<file path="config.mk">
export PLATFORM = ihp-sg13g2
export DESIGN_NAME = palindrome_arbiter
export DESIGN_NICKNAME = d
export VERILOG_FILES = /design/src/rtl/palindrome_pkg.sv /design/src/rtl/palindrome_core.sv /design/src/rtl/palindrome_arbiter.sv
export SDC_FILE = /design/constraint.sdc
export NUM_CORES = 1
export LEC_CHECK = 0
export BUFFER_PORTS_ARGS = -buffer_cell sg13g2_buf_2
export CAP_MARGIN = 20
export CORE_UTILIZATION = 50
export DETAILED_ROUTE_END_ITERATION = 10
export GPL_TIMING_DRIVEN = 0
export PLACE_DENSITY = 0.78
export SLEW_MARGIN = 20
export SYNTH_ARGS = -nofsm -noshare
export SYNTH_HDL_FRONTEND = slang
export SYNTH_SLANG_ARGS = --single-unit
</file>
<file path="constraint.sdc">
create_clock -name clk -period 1.6 [get_ports clk]
set_clock_uncertainty 0.15 [all_clocks]
set_input_delay 0 -clock clk [delete_from_list [all_inputs] [get_ports clk]]
set_output_delay 0 -clock clk [all_outputs]
set_load 0.005 [all_outputs]
</file>
<file path="src/rtl/palindrome_pkg.sv">
// Shared types for the palindrome arbiter: controller state encoding.
package palindrome_pkg;

  typedef enum logic [1:0] {
    IDLE = 2'd0,
    EVAL = 2'd1,
    RESP = 2'd2
  } state_t;

endpackage

</file>
<file path="src/rtl/palindrome_core.sv">
// Combinational palindrome detector: the word must equal its own bit reversal.
module palindrome_core #(
  parameter int DATA_WIDTH = 32
) (
  input  logic [DATA_WIDTH-1:0] word,
  output logic                  pal
);

  logic [DATA_WIDTH-1:0] reversed;

  // Comparing against the full reversal covers odd widths (middle bit meets itself) and width 1.
  for (genvar gi = 0; gi < DATA_WIDTH; gi++) begin : g_rev
    assign reversed[gi] = word[DATA_WIDTH-1-gi];
  end

  assign pal = (reversed == word);

endmodule

</file>
<file path="src/rtl/palindrome_arbiter.sv">
// Round-robin arbiter feeding a shared palindrome detector; one result in flight at a time.
module palindrome_arbiter
  import palindrome_pkg::*;
#(
  parameter  int DATA_WIDTH = 32,
  parameter  int NUM_REQ    = 4,
  localparam int ID_W       = $clog2(NUM_REQ)
) (
  input  logic                          clk,
  input  logic                          resetn,
  input  logic [NUM_REQ-1:0]            req_valid,
  input  logic [NUM_REQ*DATA_WIDTH-1:0] req_data,
  output logic [NUM_REQ-1:0]            req_ready,
  output logic                          rsp_valid,
  input  logic                          rsp_ready,
  output logic [ID_W-1:0]               rsp_id,
  output logic                          rsp_pal,
  output logic                          busy
);

  state_t                state_reg;
  state_t                state_next;
  logic [ID_W-1:0]       last_grant_reg;
  logic [DATA_WIDTH-1:0] word_reg;
  logic [ID_W-1:0]       id_reg;
  logic                  pal_reg;
  logic [ID_W-1:0]       rsp_id_reg;

  logic                  grant_found;
  logic [ID_W-1:0]       grant_id;
  logic                  accept;
  logic                  core_pal;

  // Search starts one past the last winner, so the last winner has lowest priority.
  always_comb begin
    grant_found = 1'b0;
    grant_id    = '0;
    for (int k = 1; k <= NUM_REQ; k++) begin
      if (!grant_found &&
          req_valid[ID_W'((int'(last_grant_reg) + k) % NUM_REQ)]) begin
        grant_found = 1'b1;
        grant_id    = ID_W'((int'(last_grant_reg) + k) % NUM_REQ);
      end
    end
  end

  always_comb begin
    state_next = state_reg;
    req_ready  = '0;
    accept     = 1'b0;
    case (state_reg)
      IDLE: begin
        if (grant_found) begin
          req_ready[grant_id] = 1'b1;
          accept              = 1'b1;
          state_next          = EVAL;
        end
      end
      EVAL:    state_next = RESP;
      RESP:    if (rsp_ready) state_next = IDLE;
      default: state_next = IDLE;
    endcase
  end

  always_ff @(posedge clk or negedge resetn) begin
    if (!resetn) begin
      state_reg      <= IDLE;
      last_grant_reg <= ID_W'(NUM_REQ - 1);
      word_reg       <= '0;
      id_reg         <= '0;
      pal_reg        <= 1'b0;
      rsp_id_reg     <= '0;
    end else begin
      state_reg <= state_next;
      if (accept) begin
        last_grant_reg <= grant_id;
        word_reg       <= req_data[grant_id*DATA_WIDTH +: DATA_WIDTH];
        id_reg         <= grant_id;
      end
      // Result fields are zero outside RESP, so they are cleared as the response retires.
      if (state_reg == EVAL) begin
        pal_reg    <= core_pal;
        rsp_id_reg <= id_reg;
      end else if (state_reg == RESP && rsp_ready) begin
        pal_reg    <= 1'b0;
        rsp_id_reg <= '0;
      end
    end
  end

  palindrome_core #(
    .DATA_WIDTH(DATA_WIDTH)
  ) u_core (
    .word(word_reg),
    .pal (core_pal)
  );

  assign rsp_valid = (state_reg == RESP);
  assign rsp_pal   = pal_reg;
  assign rsp_id    = rsp_id_reg;
  assign busy      = (state_reg != IDLE);

endmodule

</file>
<file path="ihp-sg13g2_excerpts/config.mk">
# Excerpt of ihp-sg13g2/config.mk
# A value set with ?= is a default, which the design's own settings replace.
export DONT_USE_CELLS += \
sg13g2_lgcp_1 \
sg13g2_sighold \
sg13g2_slgcp_1 \
sg13g2_dfrbp_2
export IO_PLACER_V ?= Metal2
export IO_PLACER_H ?= Metal3
export CORE_MARGIN ?= 17.5
export PLACE_DENSITY ?= 0.65
export MIN_ROUTING_LAYER    ?= Metal2
export MAX_ROUTING_LAYER    ?= Metal5
</file>
<file path="ihp-sg13g2_excerpts/tech.lef">
# Excerpt of ihp-sg13g2/lef/sg13g2_tech.lef
LAYER Metal1
  TYPE ROUTING ;
  DIRECTION HORIZONTAL ;
  PITCH 0.42 ;
  WIDTH 0.16 ;
END Metal1
LAYER Metal2
  TYPE ROUTING ;
  DIRECTION VERTICAL ;
  PITCH 0.48 ;
  WIDTH 0.20 ;
END Metal2
LAYER Metal3
  TYPE ROUTING ;
  DIRECTION HORIZONTAL ;
  PITCH 0.42 ;
  WIDTH 0.20 ;
END Metal3
LAYER Metal4
  TYPE ROUTING ;
  DIRECTION VERTICAL ;
  PITCH 0.48 ;
  WIDTH 0.20 ;
END Metal4
LAYER Metal5
  TYPE ROUTING ;
  DIRECTION HORIZONTAL ;
  PITCH 0.42 ;
  WIDTH 0.20 ;
END Metal5
# Excerpt of ihp-sg13g2/lef/sg13g2_stdcell.lef
SITE CoreSite
  CLASS CORE ;
  SIZE 0.48 BY 3.78 ;
END CoreSite
</file>
<file path="ihp-sg13g2_excerpts/setRC.tcl">
# Excerpt of ihp-sg13g2/setRC.tcl
# Resistance in kohm and capacitance in pF, per um of wire. Final timing uses extracted values instead.
set_layer_rc -layer Metal2 -resistance 2.53519E-03 -capacitance 1.69121E-04
set_layer_rc -layer Metal3 -resistance 1.54329E-03 -capacitance 1.82832E-04
set_layer_rc -layer Metal4 -resistance 6.31424E-04 -capacitance 1.66454E-04
set_layer_rc -layer Metal5 -resistance 6.84051E-04 -capacitance 8.57431E-05
set_wire_rc -signal -resistance 2.07259E-03 -capacitance 1.73072E-04
set_wire_rc -clock -resistance 2.48603E-03 -capacitance 1.44812E-04
</file>
<file path="ihp-sg13g2_excerpts/cells.lib">
/* An excerpt, not the whole library; the values are those that the flow read. Cells: for some kinds
   of gate, the type with the most total area after synthesis (run 1). It also covers part of the
   worst setup path after synthesis (run 1). Delay tables are given for some arcs of that path, cut
   to the rows and columns near its slews and loads. Where several tables fit an arc's edges, the
   slowest sets its delay; tables that set no delay on this path are left out. Other cells,
   attributes and tables are omitted. */
/* ihp-sg13g2/lib/sg13g2_stdcell_typ_1p20V_25C.lib */
library (sg13g2_stdcell_typ_1p20V_25C) {
  delay_model : table_lookup;
  capacitive_load_unit (1,pf);
  leakage_power_unit : "1pW";
  time_unit : "1ns";
  voltage_unit : "1V";
  nom_temperature : 25;
  nom_voltage : 1.2;
  operating_conditions (sg13g2_stdcell_typ_1p20V_25C) {
    process : 1;
    temperature : 25;
    voltage : 1.2;
  }
  lu_table_template (TIMING_DELAY_7x7ds1) {
    variable_1 : input_net_transition;
    variable_2 : total_output_net_capacitance;
  }
  cell (sg13g2_a21o_1) {
    area : 12.7008;
    pin (X) {
      direction : "output";
      function : "((A1*A2)+B1)";
      timing () {
        related_pin : "A2";
        timing_sense : positive_unate;
        timing_type : combinational;
        when : "!B1";
        cell_rise (TIMING_DELAY_7x7ds1) {
          index_1 ("0.0966, 0.174");
          index_2 ("0.001, 0.0234");
          values ( \
            "0.117911, 0.188922", \
            "0.142171, 0.214277" \
          );
        }
      }
    }
    pin (A1) {
      direction : "input";
      capacitance : 0.00271758;
      rise_capacitance : 0.00270998;
      fall_capacitance : 0.00272519;
    }
    pin (A2) {
      direction : "input";
      capacitance : 0.00280734;
      rise_capacitance : 0.00285139;
      fall_capacitance : 0.00276328;
    }
    pin (B1) {
      direction : "input";
      capacitance : 0.00263163;
      rise_capacitance : 0.00269596;
      fall_capacitance : 0.00256731;
    }
  }
  cell (sg13g2_a21o_2) {
    area : 14.5152;
    pin (X) {
      direction : "output";
      function : "((A1*A2)+B1)";
      timing () {
        related_pin : "B1";
        timing_sense : positive_unate;
        timing_type : combinational;
        when : "(A1 * !A2)";
        cell_fall (TIMING_DELAY_7x7ds1) {
          index_1 ("0.0186, 0.0966");
          index_2 ("0.001, 0.0468");
          values ( \
            "0.115742, 0.192986", \
            "0.149941, 0.227516" \
          );
        }
      }
    }
    pin (A1) {
      direction : "input";
      capacitance : 0.00289873;
      rise_capacitance : 0.00286464;
      fall_capacitance : 0.00293283;
    }
    pin (A2) {
      direction : "input";
      capacitance : 0.00289238;
      rise_capacitance : 0.00291945;
      fall_capacitance : 0.00286531;
    }
    pin (B1) {
      direction : "input";
      capacitance : 0.00274853;
      rise_capacitance : 0.00279527;
      fall_capacitance : 0.00270179;
    }
  }
  cell (sg13g2_a21oi_1) {
    area : 9.072;
    cell_leakage_power : 114.477;
    pin (Y) {
      direction : "output";
      function : "!((A1*A2)+B1)";
    }
    pin (A1) {
      direction : "input";
      capacitance : 0.00301392;
      rise_capacitance : 0.00298592;
      fall_capacitance : 0.00304192;
    }
    pin (A2) {
      direction : "input";
      capacitance : 0.00304949;
      rise_capacitance : 0.00309582;
      fall_capacitance : 0.00300316;
    }
    pin (B1) {
      direction : "input";
      capacitance : 0.00287829;
      rise_capacitance : 0.0029488;
      fall_capacitance : 0.00280779;
    }
  }
  cell (sg13g2_buf_16) {
    area : 45.36;
    pin (X) {
      direction : "output";
      function : "A";
      timing () {
        related_pin : "A";
        timing_sense : positive_unate;
        timing_type : combinational;
        cell_fall (TIMING_DELAY_7x7ds1) {
          index_1 ("0.0186, 0.0966, 0.174");
          index_2 ("0.001, 0.3744, 0.624");
          values ( \
            "0.0631229, 0.12956, 0.165312", \
            "0.100157, 0.167888, 0.203552", \
            "0.124746, 0.194519, 0.230303" \
          );
        }
      }
    }
    pin (A) {
      direction : "input";
      capacitance : 0.0170499;
      rise_capacitance : 0.0173358;
      fall_capacitance : 0.016764;
    }
  }
  cell (sg13g2_buf_8) {
    area : 23.5872;
    cell_leakage_power : 692.69;
    pin (X) {
      direction : "output";
      function : "A";
      timing () {
        related_pin : "A";
        timing_sense : positive_unate;
        timing_type : combinational;
        cell_fall (TIMING_DELAY_7x7ds1) {
          index_1 ("0.0186, 0.0966, 0.174");
          index_2 ("0.001, 0.1872, 0.312");
          values ( \
            "0.0630408, 0.128584, 0.164302", \
            "0.100198, 0.166951, 0.202729", \
            "0.124937, 0.193854, 0.229647" \
          );
        }
      }
    }
    pin (A) {
      direction : "input";
      capacitance : 0.00856578;
      rise_capacitance : 0.00870885;
      fall_capacitance : 0.00842272;
    }
  }
  cell (sg13g2_dfrbpq_1) {
    area : 48.9888;
    cell_leakage_power : 510.516;
    pin (Q) {
      direction : "output";
      function : "IQ";
      timing () {
        related_pin : "CLK";
        timing_sense : non_unate;
        timing_type : rising_edge;
        cell_fall (TIMING_DELAY_7x7ds1) {
          index_1 ("0.0186, 0.0966");
          index_2 ("0.001, 0.0234");
          values ( \
            "0.154285, 0.209118", \
            "0.191894, 0.246853" \
          );
        }
      }
    }
    pin (CLK) {
      direction : "input";
      capacitance : 0.00276968;
      rise_capacitance : 0.00296935;
      fall_capacitance : 0.00253673;
    }
    pin (D) {
      direction : "input";
      capacitance : 0.00141962;
      rise_capacitance : 0.00140953;
      fall_capacitance : 0.00142972;
    }
    pin (RESET_B) {
      direction : "input";
      capacitance : 0.00508666;
      rise_capacitance : 0.00509659;
      fall_capacitance : 0.00507838;
    }
    ff (IQ,IQN) {
      clear : "RESET_B'";
      clocked_on : "CLK";
      next_state : "D";
    }
  }
  cell (sg13g2_mux2_1) {
    area : 18.144;
    cell_leakage_power : 246.339;
    pin (X) {
      direction : "output";
      function : "(!S*A0)+(S*A1)";
    }
    pin (A0) {
      direction : "input";
      capacitance : 0.00278055;
      rise_capacitance : 0.00282301;
      fall_capacitance : 0.00273808;
    }
    pin (A1) {
      direction : "input";
      capacitance : 0.00288461;
      rise_capacitance : 0.0029269;
      fall_capacitance : 0.00284232;
    }
    pin (S) {
      direction : "input";
      capacitance : 0.00505031;
      rise_capacitance : 0.00509659;
      fall_capacitance : 0.00500403;
    }
  }
  cell (sg13g2_nor2_1) {
    area : 7.2576;
    cell_leakage_power : 82.9235;
    pin (Y) {
      direction : "output";
      function : "!(A+B)";
    }
    pin (A) {
      direction : "input";
      capacitance : 0.00304068;
      rise_capacitance : 0.00301218;
      fall_capacitance : 0.00306918;
    }
    pin (B) {
      direction : "input";
      capacitance : 0.00291906;
      rise_capacitance : 0.00299277;
      fall_capacitance : 0.00284534;
    }
  }
  cell (sg13g2_o21ai_1) {
    area : 9.072;
    pin (Y) {
      direction : "output";
      function : "!((A1+A2)*B1)";
      timing () {
        related_pin : "B1";
        timing_sense : negative_unate;
        timing_type : combinational;
        when : "(!A1 * A2)";
        cell_fall (TIMING_DELAY_7x7ds1) {
          index_1 ("0.0186, 0.0966");
          index_2 ("0.001, 0.0234");
          values ( \
            "0.0305325, 0.125421", \
            "0.0513187, 0.164905" \
          );
        }
      }
    }
    pin (A1) {
      direction : "input";
      capacitance : 0.00337155;
      rise_capacitance : 0.00346418;
      fall_capacitance : 0.00327892;
    }
    pin (A2) {
      direction : "input";
      capacitance : 0.0033406;
      rise_capacitance : 0.00352754;
      fall_capacitance : 0.00315366;
    }
    pin (B1) {
      direction : "input";
      capacitance : 0.00320963;
      rise_capacitance : 0.00329962;
      fall_capacitance : 0.00311964;
    }
  }
  cell (sg13g2_or2_1) {
    area : 9.072;
    pin (X) {
      direction : "output";
      function : "(A+B)";
      timing () {
        related_pin : "B";
        timing_sense : positive_unate;
        timing_type : combinational;
        cell_fall (TIMING_DELAY_7x7ds1) {
          index_1 ("0.0186, 0.0966");
          index_2 ("0.001, 0.0234, 0.039");
          values ( \
            "0.0860163, 0.150795, 0.186651", \
            "0.117977, 0.183621, 0.219802" \
          );
        }
      }
    }
    pin (A) {
      direction : "input";
      capacitance : 0.00246875;
      rise_capacitance : 0.0024593;
      fall_capacitance : 0.00247819;
    }
    pin (B) {
      direction : "input";
      capacitance : 0.00229712;
      rise_capacitance : 0.00234896;
      fall_capacitance : 0.00224527;
    }
  }
}
</file>
Use of the excerpt's cells after synthesis (run 1)

Cells by type:

| library cell     | number | area (sq um) |
|---|---|---|
| dfrbpq_1         | 41     | 2008.5 |
| a21oi_1          | 74     | 671.3 |
| mux2_1           | 26     | 471.7 |
| nor2_1           | 61     | 442.7 |
| a21o_1           | 32     | 406.4 |
| buf_8            | 16     | 377.4 |
| o21ai_1          | 41     | 372.0 |
| buf_16           | 4      | 181.4 |
| or2_1            | 7      | 63.5 |
| a21o_2           | 1      | 14.5 |
| other types (23) | 169    | 1736.0 |
| all cells        | 472    | 6745.6 |

Cell delays on the worst setup path before layout (run 1)

OpenSTA, ideal clock, no wires.

Path kind: flip-flop to flip-flop
Clock arrival at the launching flip-flop: 0.0000 ns

Arcs:

| library cell | arc      | edge in and out | slew at the input (ns) | load (pF) | arc delay (ns) |
|---|---|---|---|---|---|
| dfrbpq_1     | CLK -> Q | rise -> fall    | 0.0000                 | 0.0084    | 0.1635 |
| buf_8        | A -> X   | fall -> fall    | 0.0358                 | 0.0174    | 0.0770 |
| or2_1        | B -> X   | fall -> fall    | 0.0227                 | 0.0036    | 0.0951 |
| buf_4        | A -> X   | fall -> fall    | 0.0299                 | 0.0169    | 0.0789 |
| a21o_2       | B1 -> X  | fall -> fall    | 0.0283                 | 0.0168    | 0.1466 |
| buf_16       | A -> X   | fall -> fall    | 0.0511                 | 0.0903    | 0.0946 |
| buf_16       | A -> X   | fall -> fall    | 0.0336                 | 0.0280    | 0.0751 |
| a221oi_1     | C1 -> Y  | fall -> rise    | 0.0217                 | 0.0028    | 0.0758 |
| a21o_1       | A2 -> X  | rise -> rise    | 0.1089                 | 0.0033    | 0.1291 |
| o21ai_1      | B1 -> Y  | rise -> fall    | 0.0308                 | 0.0014    | 0.0357 |

Arrival: 0.9712 ns
Required time: 1.3269 ns
Path slack: 0.3557 ns

==> results of run 1 <==
metal layers:
metal / global-route usage / routed length (um) / vias up
Metal3: 0.178 / 9100 / 430
Metal4: 0.0197 / 3410 / 7
Metal1: - / - / 2329
Metal5: 0 / 44 / -
Metal2: 0.378 / 12400 / 2391
logic make-up (layout without fill, tap and decap cells):
kind of cell / count (synthesis) / count (layout) / share of synthesized area
AOI/OAI and AO/OA: 171 / 171 / 0.261
and+or+nand+nor: 170 / 170 / 0.213
buffers and inverters: 48 / 376 / 0.123
DFF: 41 / 41 / 0.298
muxes: 26 / 26 / 0.0699
xor gates and xnor gates: 16 / 16 / 0.0344
area by class of cell:
cell class	count	area (um^2)	area share
buffer	42	789	0.0733
clock buffer	9	131	0.0121
clock inverter	7	38.1	0.00354
inverter	5	58.1	0.00539
multi-input combinational	383	3940	0.365
sequential	41	2010	0.187
timing repair buffer	313	3810	0.354
power by group:
part / switching, mW / internal [mW]
logic: 1.98 / 2.24
clock network: 0.275 / 0.221
registers: 0.244 / 2.06
layout by cell type, fill, tap and decap left out, types with 5 or more instances in the layout:
master,synthesis,final
nor2_1,61,54
buf_1,8,40
o21ai_1,41,41
nor3_1,5,5
dlygate4sd3_1,0,114
dfrbpq_1,41,40
xor2_1,12,12
nand2_1,33,33
buf_16,4,6
a22oi_1,10,10
a221oi_1,11,11
inv_1,3,10
and3_1,9,9
nand2b_1,20,20
and2_1,19,19
buf_8,16,24
a21oi_1,74,73
mux2_1,26,26
buf_2,11,160
a21o_1,32,32
nor2_2,0,7
buf_4,4,20
or2_1,7,7
worst max-delay path, cell delays in order, from the launching register on:
cell and delay [ns]:
dfrbpq_1 0.19, buf_8 0.08, or2_1 0.11, buf_8 0.08, a21o_2 0.16, buf_16 0.10
inv_16 0.03, buf_8 0.08, buf_16 0.08, buf_16 0.07, nor2_1 0.05, nor2_1 0.12
a21o_1 0.16
worst paths after layout:
kind                                 to  cells after the start          from  slack (ns)
min in group asynchronous  word_reg[30]                      3        resetn        0.34
max in group asynchronous  word_reg[10]                      4        resetn        0.55
min reg2reg                     rsp_pal                      2       rsp_pal        0.15
min                         word_reg[1]                      6  req_data[65]        0.01
max                         word_reg[4]                     12  state_reg[0]        0.03
max reg2reg                 word_reg[4]                     12  state_reg[0]        0.03
per-stage QoR:
stage               setup TNS (ns)  instances  hold WS [ns]  instance area (um^2)
finish                           0        800        0.0139                 10800
global route                -0.150        800        0.0135                 10800
CTS                              0        792       0.00339                 10500
detailed placement          -13.27        658        0.0681                  8350
global placement                 0        613        0.0655                  8030
floorplan                        0        472       -0.0530                  6750
repair_timing:
action | 4_1_cts | 5_1_grt
pin swaps | 4 | 9
setup endpoints to repair | 41 | 34
hold buffers | 114 | 0
endpoints found under the hold margin | 39 | 0
setup buffers | 4 | 9
gates resized for setup | 26 | 37
==> results.toml, run 1 <==
[placement]
dp_slack_ns = -0.506
place_congestion = 0.549
dpl.hpwl_um = 15400
portBuffers = 141

[power]
p_leak_nw = 277
ir_drop_uv = 9280
power_mw = 7.02
power.density_nw_per_um2 = 652

[worst_setup_path]
crit_path_end_kind = "flip-flop"
cp_max_fo = 8
arrival_ns = 1.53
criticalPathCategory = "reg -> reg"
start_kind = "flip-flop"
cp.required_ns = 1.56

[global_routing]
grt_pass1_vias = 4768
antenna_found_initial = 0
grt_first_pass_wirelength_um = 34600
grt-ovfl-total = 0
grt_max_degree = 9
track_usage = 0.138

[synth]
syn_area_um2 = 6750
syn_nets = 607
synth_top_cell_by_area = "dfrbpq_1"
yosysWarningCount = 1
synth_cells = 472
yosys.cell_count.top_type = "a21oi_1"
synth.distinct_cells = 33
synth_common_cells = "74 x a21oi_1, 61 x nor2_1, 41 x dfrbpq_1, 41 x o21ai_1, 33 x nand2_1"
synth-seq-cells = 41
synth_area_leaders = "dfrbpq_1 30%, a21oi_1 10%, mux2_1 7.0%"
synth_top_area_share = 0.298
ys.flop_type = "dfrbpq_1"
ys_seq_area_frac = 0.298
synth.avg_cell_area_um2 = 14.3

[clock_tree]
clock-sinks = 41
cts_made_buffers = 9
cts_tree = "built"
root_buffer = "buf_4"
htreeDepth = 3
clk_pin_slew_ns = 0.05
cts_buffer_depth = 2
clock_latency_ns = 0.23

[timing]
period_share = 0.980
fmax_ghz = 0.638
finalHoldViolCount = 0
drv_slew = 0
fin_crit_ns = 1.57
tightest_slew_ns = 0.279
fin_ws_ns = 0.0322
drv_fanout = 0
setup_viol = 0
slew-limit-headroom = 0.889

[floorplanning]
die_w_um = 151
die_y_um = 151
die-area_um2 = 22800
initial_utilization = 0.514
boundaryPins = 144
rows = 30
num_tap_cells = 0
core_um2 = 13100

[detailed_routing]
wl_um = 25000
via_per_inst = 6.45
drtAntennaViolNets = 0
drt-pass1-iter-count = 5
vias = 5157
drc = 0
dr.first_iter.drc_count = 614
wl_per_cell_um = 31.3

[cells_and_area]
largest_reg_flops = 32
fin_util = 0.821
fill_cells = 453
nets = 930
drive_above_1_share = 0.286
syn_to_final_growth_pct = 59.7
antenna_cells = 0

[hold_path]
hold_path_class = "in -> reg"

[run]
max_cap_violations = 0

[status]
status = "completed"
Note: power is estimated with default switching activity, not from simulation.
==> inputs of run 2 (changes only) <==
--- a/config.mk
+++ b/config.mk
@@ -9,8 +9,7 @@
 export CAP_MARGIN = 20
 export CORE_UTILIZATION = 50
 export DETAILED_ROUTE_END_ITERATION = 10
-export GPL_TIMING_DRIVEN = 0
-export PLACE_DENSITY = 0.78
+export PLACE_DENSITY_LB_ADDON = 0.1
 export SLEW_MARGIN = 20
 export SYNTH_ARGS = -nofsm -noshare
 export SYNTH_HDL_FRONTEND = slang
==> results.toml, run 2 (synthesis results as in run 1) <==
[status]
status = "completed"

[worst_setup_path]
criticalPathCategory = "reg -> reg"
cp_max_fo = 8
start_kind = "flip-flop"
arrival_ns = 1.50
crit_path_end_kind = "flip-flop"
cp.required_ns = 1.56

[floorplanning]
rows = 30
die-area_um2 = 22800
num_tap_cells = 0
boundaryPins = 144
die_y_um = 151
core_um2 = 13100
initial_utilization = 0.514
die_w_um = 151

[run]
max_cap_violations = 0

[cells_and_area]
antenna_cells = 0
final_cell_mix = "154 x buf_2, 111 x dlygate4sd3_1, 74 x a21oi_1, 61 x nor2_1, 53 x buf_1"
fill_cells = 576
syn_to_final_growth_pct = 45.3
nets = 897
drive_above_1_share = 0.232
mostFrequentLayoutCell = "buf_2"
largest_reg_flops = 32

[global_routing]
grt_first_pass_wirelength_um = 30100
grt-ovfl-total = 0
antenna_found_initial = 0
grt_max_degree = 9
track_usage = 0.118
grt_pass1_vias = 4504

[power]
clkPwrFrac = 0.083
p_int_mw = 3.77
p_leak_nw = 301
p_sw_mw = 2.02
seq_power_share = 0.397
ir_drop_uv = 15400
power_mw = 5.79
comb_power_share = 0.520
power.share.switching = 0.349
power.density_nw_per_um2 = 591

[clock_tree]
clock-sinks = 41
cts_tree = "built"
cts_made_buffers = 9
htreeDepth = 3
clock_latency_ns = 0.23
cts_buffer_depth = 2
root_buffer = "buf_4"
clk_pin_slew_ns = 0.05

[timing]
fmax_ghz = 0.652
slew-limit-headroom = 0.905
tightest_slew_ns = 0.239
hold_ws_ns = 0.00935
fin_crit_ns = 1.53
drv_slew = 0
finalHoldViolCount = 0
drv_fanout = 0
period_share = 0.959
setup_viol = 0
grt_setup_unrepaired = "yes"

[placement]
place_congestion = 0.549
portBuffers = 143
dpl.hpwl_um = 14200

[detailed_routing]
dr.first_iter.drc_count = 337
drc = 0
drt-pass1-iter-count = 5
wl_per_cell_um = 26.3
vias = 4549
wl_um = 20200
via_per_inst = 5.93
drtAntennaViolNets = 0

[hold_path]
hold_path_class = "in -> reg"
[run 2: worst max-delay path: stages (launching register included)]
cell and delay [ns]:
dfrbpq_2 0.23, buf_2 0.12, nor2b_2 0.06, o21ai_1 0.08, a221oi_1 0.21, buf_1 0.21
buf_2 0.17, nor2_1 0.07, a21o_1 0.12
[run 2: path summary, 6_finish.rpt]
| kind | startpoint | end | slack [ns] | cells after the start |
|---|---|---|---|---|
| setup / recovery | last_grant_reg[1] | word_reg[23] | 0.07 | 8 |
| hold / removal | req_data[82] | word_reg[18] | 0.009 | 6 |
| setup reg to reg | last_grant_reg[1] | word_reg[23] | 0.07 | 8 |
| hold reg to reg | rsp_pal | rsp_pal | 0.15 | 2 |
| max in group asynchronous | resetn | word_reg[19] | 0.62 | 4 |
| min in group asynchronous | resetn | word_reg[1] | 0.26 | 2 |
[run 2: layout make-up]
type,count,area (um^2),share of cell area
multi-input combinational,383,3900,0.398
clock inverter,7,38.1,0.00389
clock buffer,9,131,0.0133
timing repair buffer,322,3660,0.373
inverter,5,58.1,0.00592
sequential,41,2010,0.205
[run 2: power groups by stage]
stage,Clock (mW),Combinational (mW),Sequential (mW)
after floorplan,0,2.48,2.23
after global placement,0,2.69,2.31
after detailed placement,0,2.74,2.31
after CTS,0.483,2.92,2.30
after global routing,0.524,3.32,2.34
final,0.478,3.01,2.30
[run 2: per-layer routing]
layer | GRT usage | wire length [um] | vias up
Metal2 | 0.307 | 10400 | 2065
Metal3 | 0.170 | 8240 | 215
Metal5 | 0 | 39 | -
Metal4 | 0.00995 | 1460 | 7
Metal1 | - | - | 2262
[run 2: stage by stage]
stage | setup WS [ns] | area, um^2 | setup TNS (ns) | utilization | std cells
after global routing | -0.00667 | 9800 | -0.00667 | 0.747 | 767
after floorplan | 0.356 | 6750 | 0 | - | 472
after CTS | 0.0281 | 9740 | 0 | 0.743 | 763
after detailed placement | 0.0324 | 7770 | 0 | 0.593 | 637
after global placement | 0.126 | 7770 | 0 | 0.593 | 637
final | 0.0654 | 9800 | 0 | 0.747 | 767
[run 2: what timing repair did]
| action | in CTS | in global routing |
|---|---|---|
| setup buffers | 0 | 3 |
| endpoints found under the hold margin | 40 | 1 |
| hold buffers | 110 | 1 |
| endpoints found under the setup margin | 1 | 4 |
| pin swaps | 0 | 0 |
| gates resized for setup | 2 | 3 |
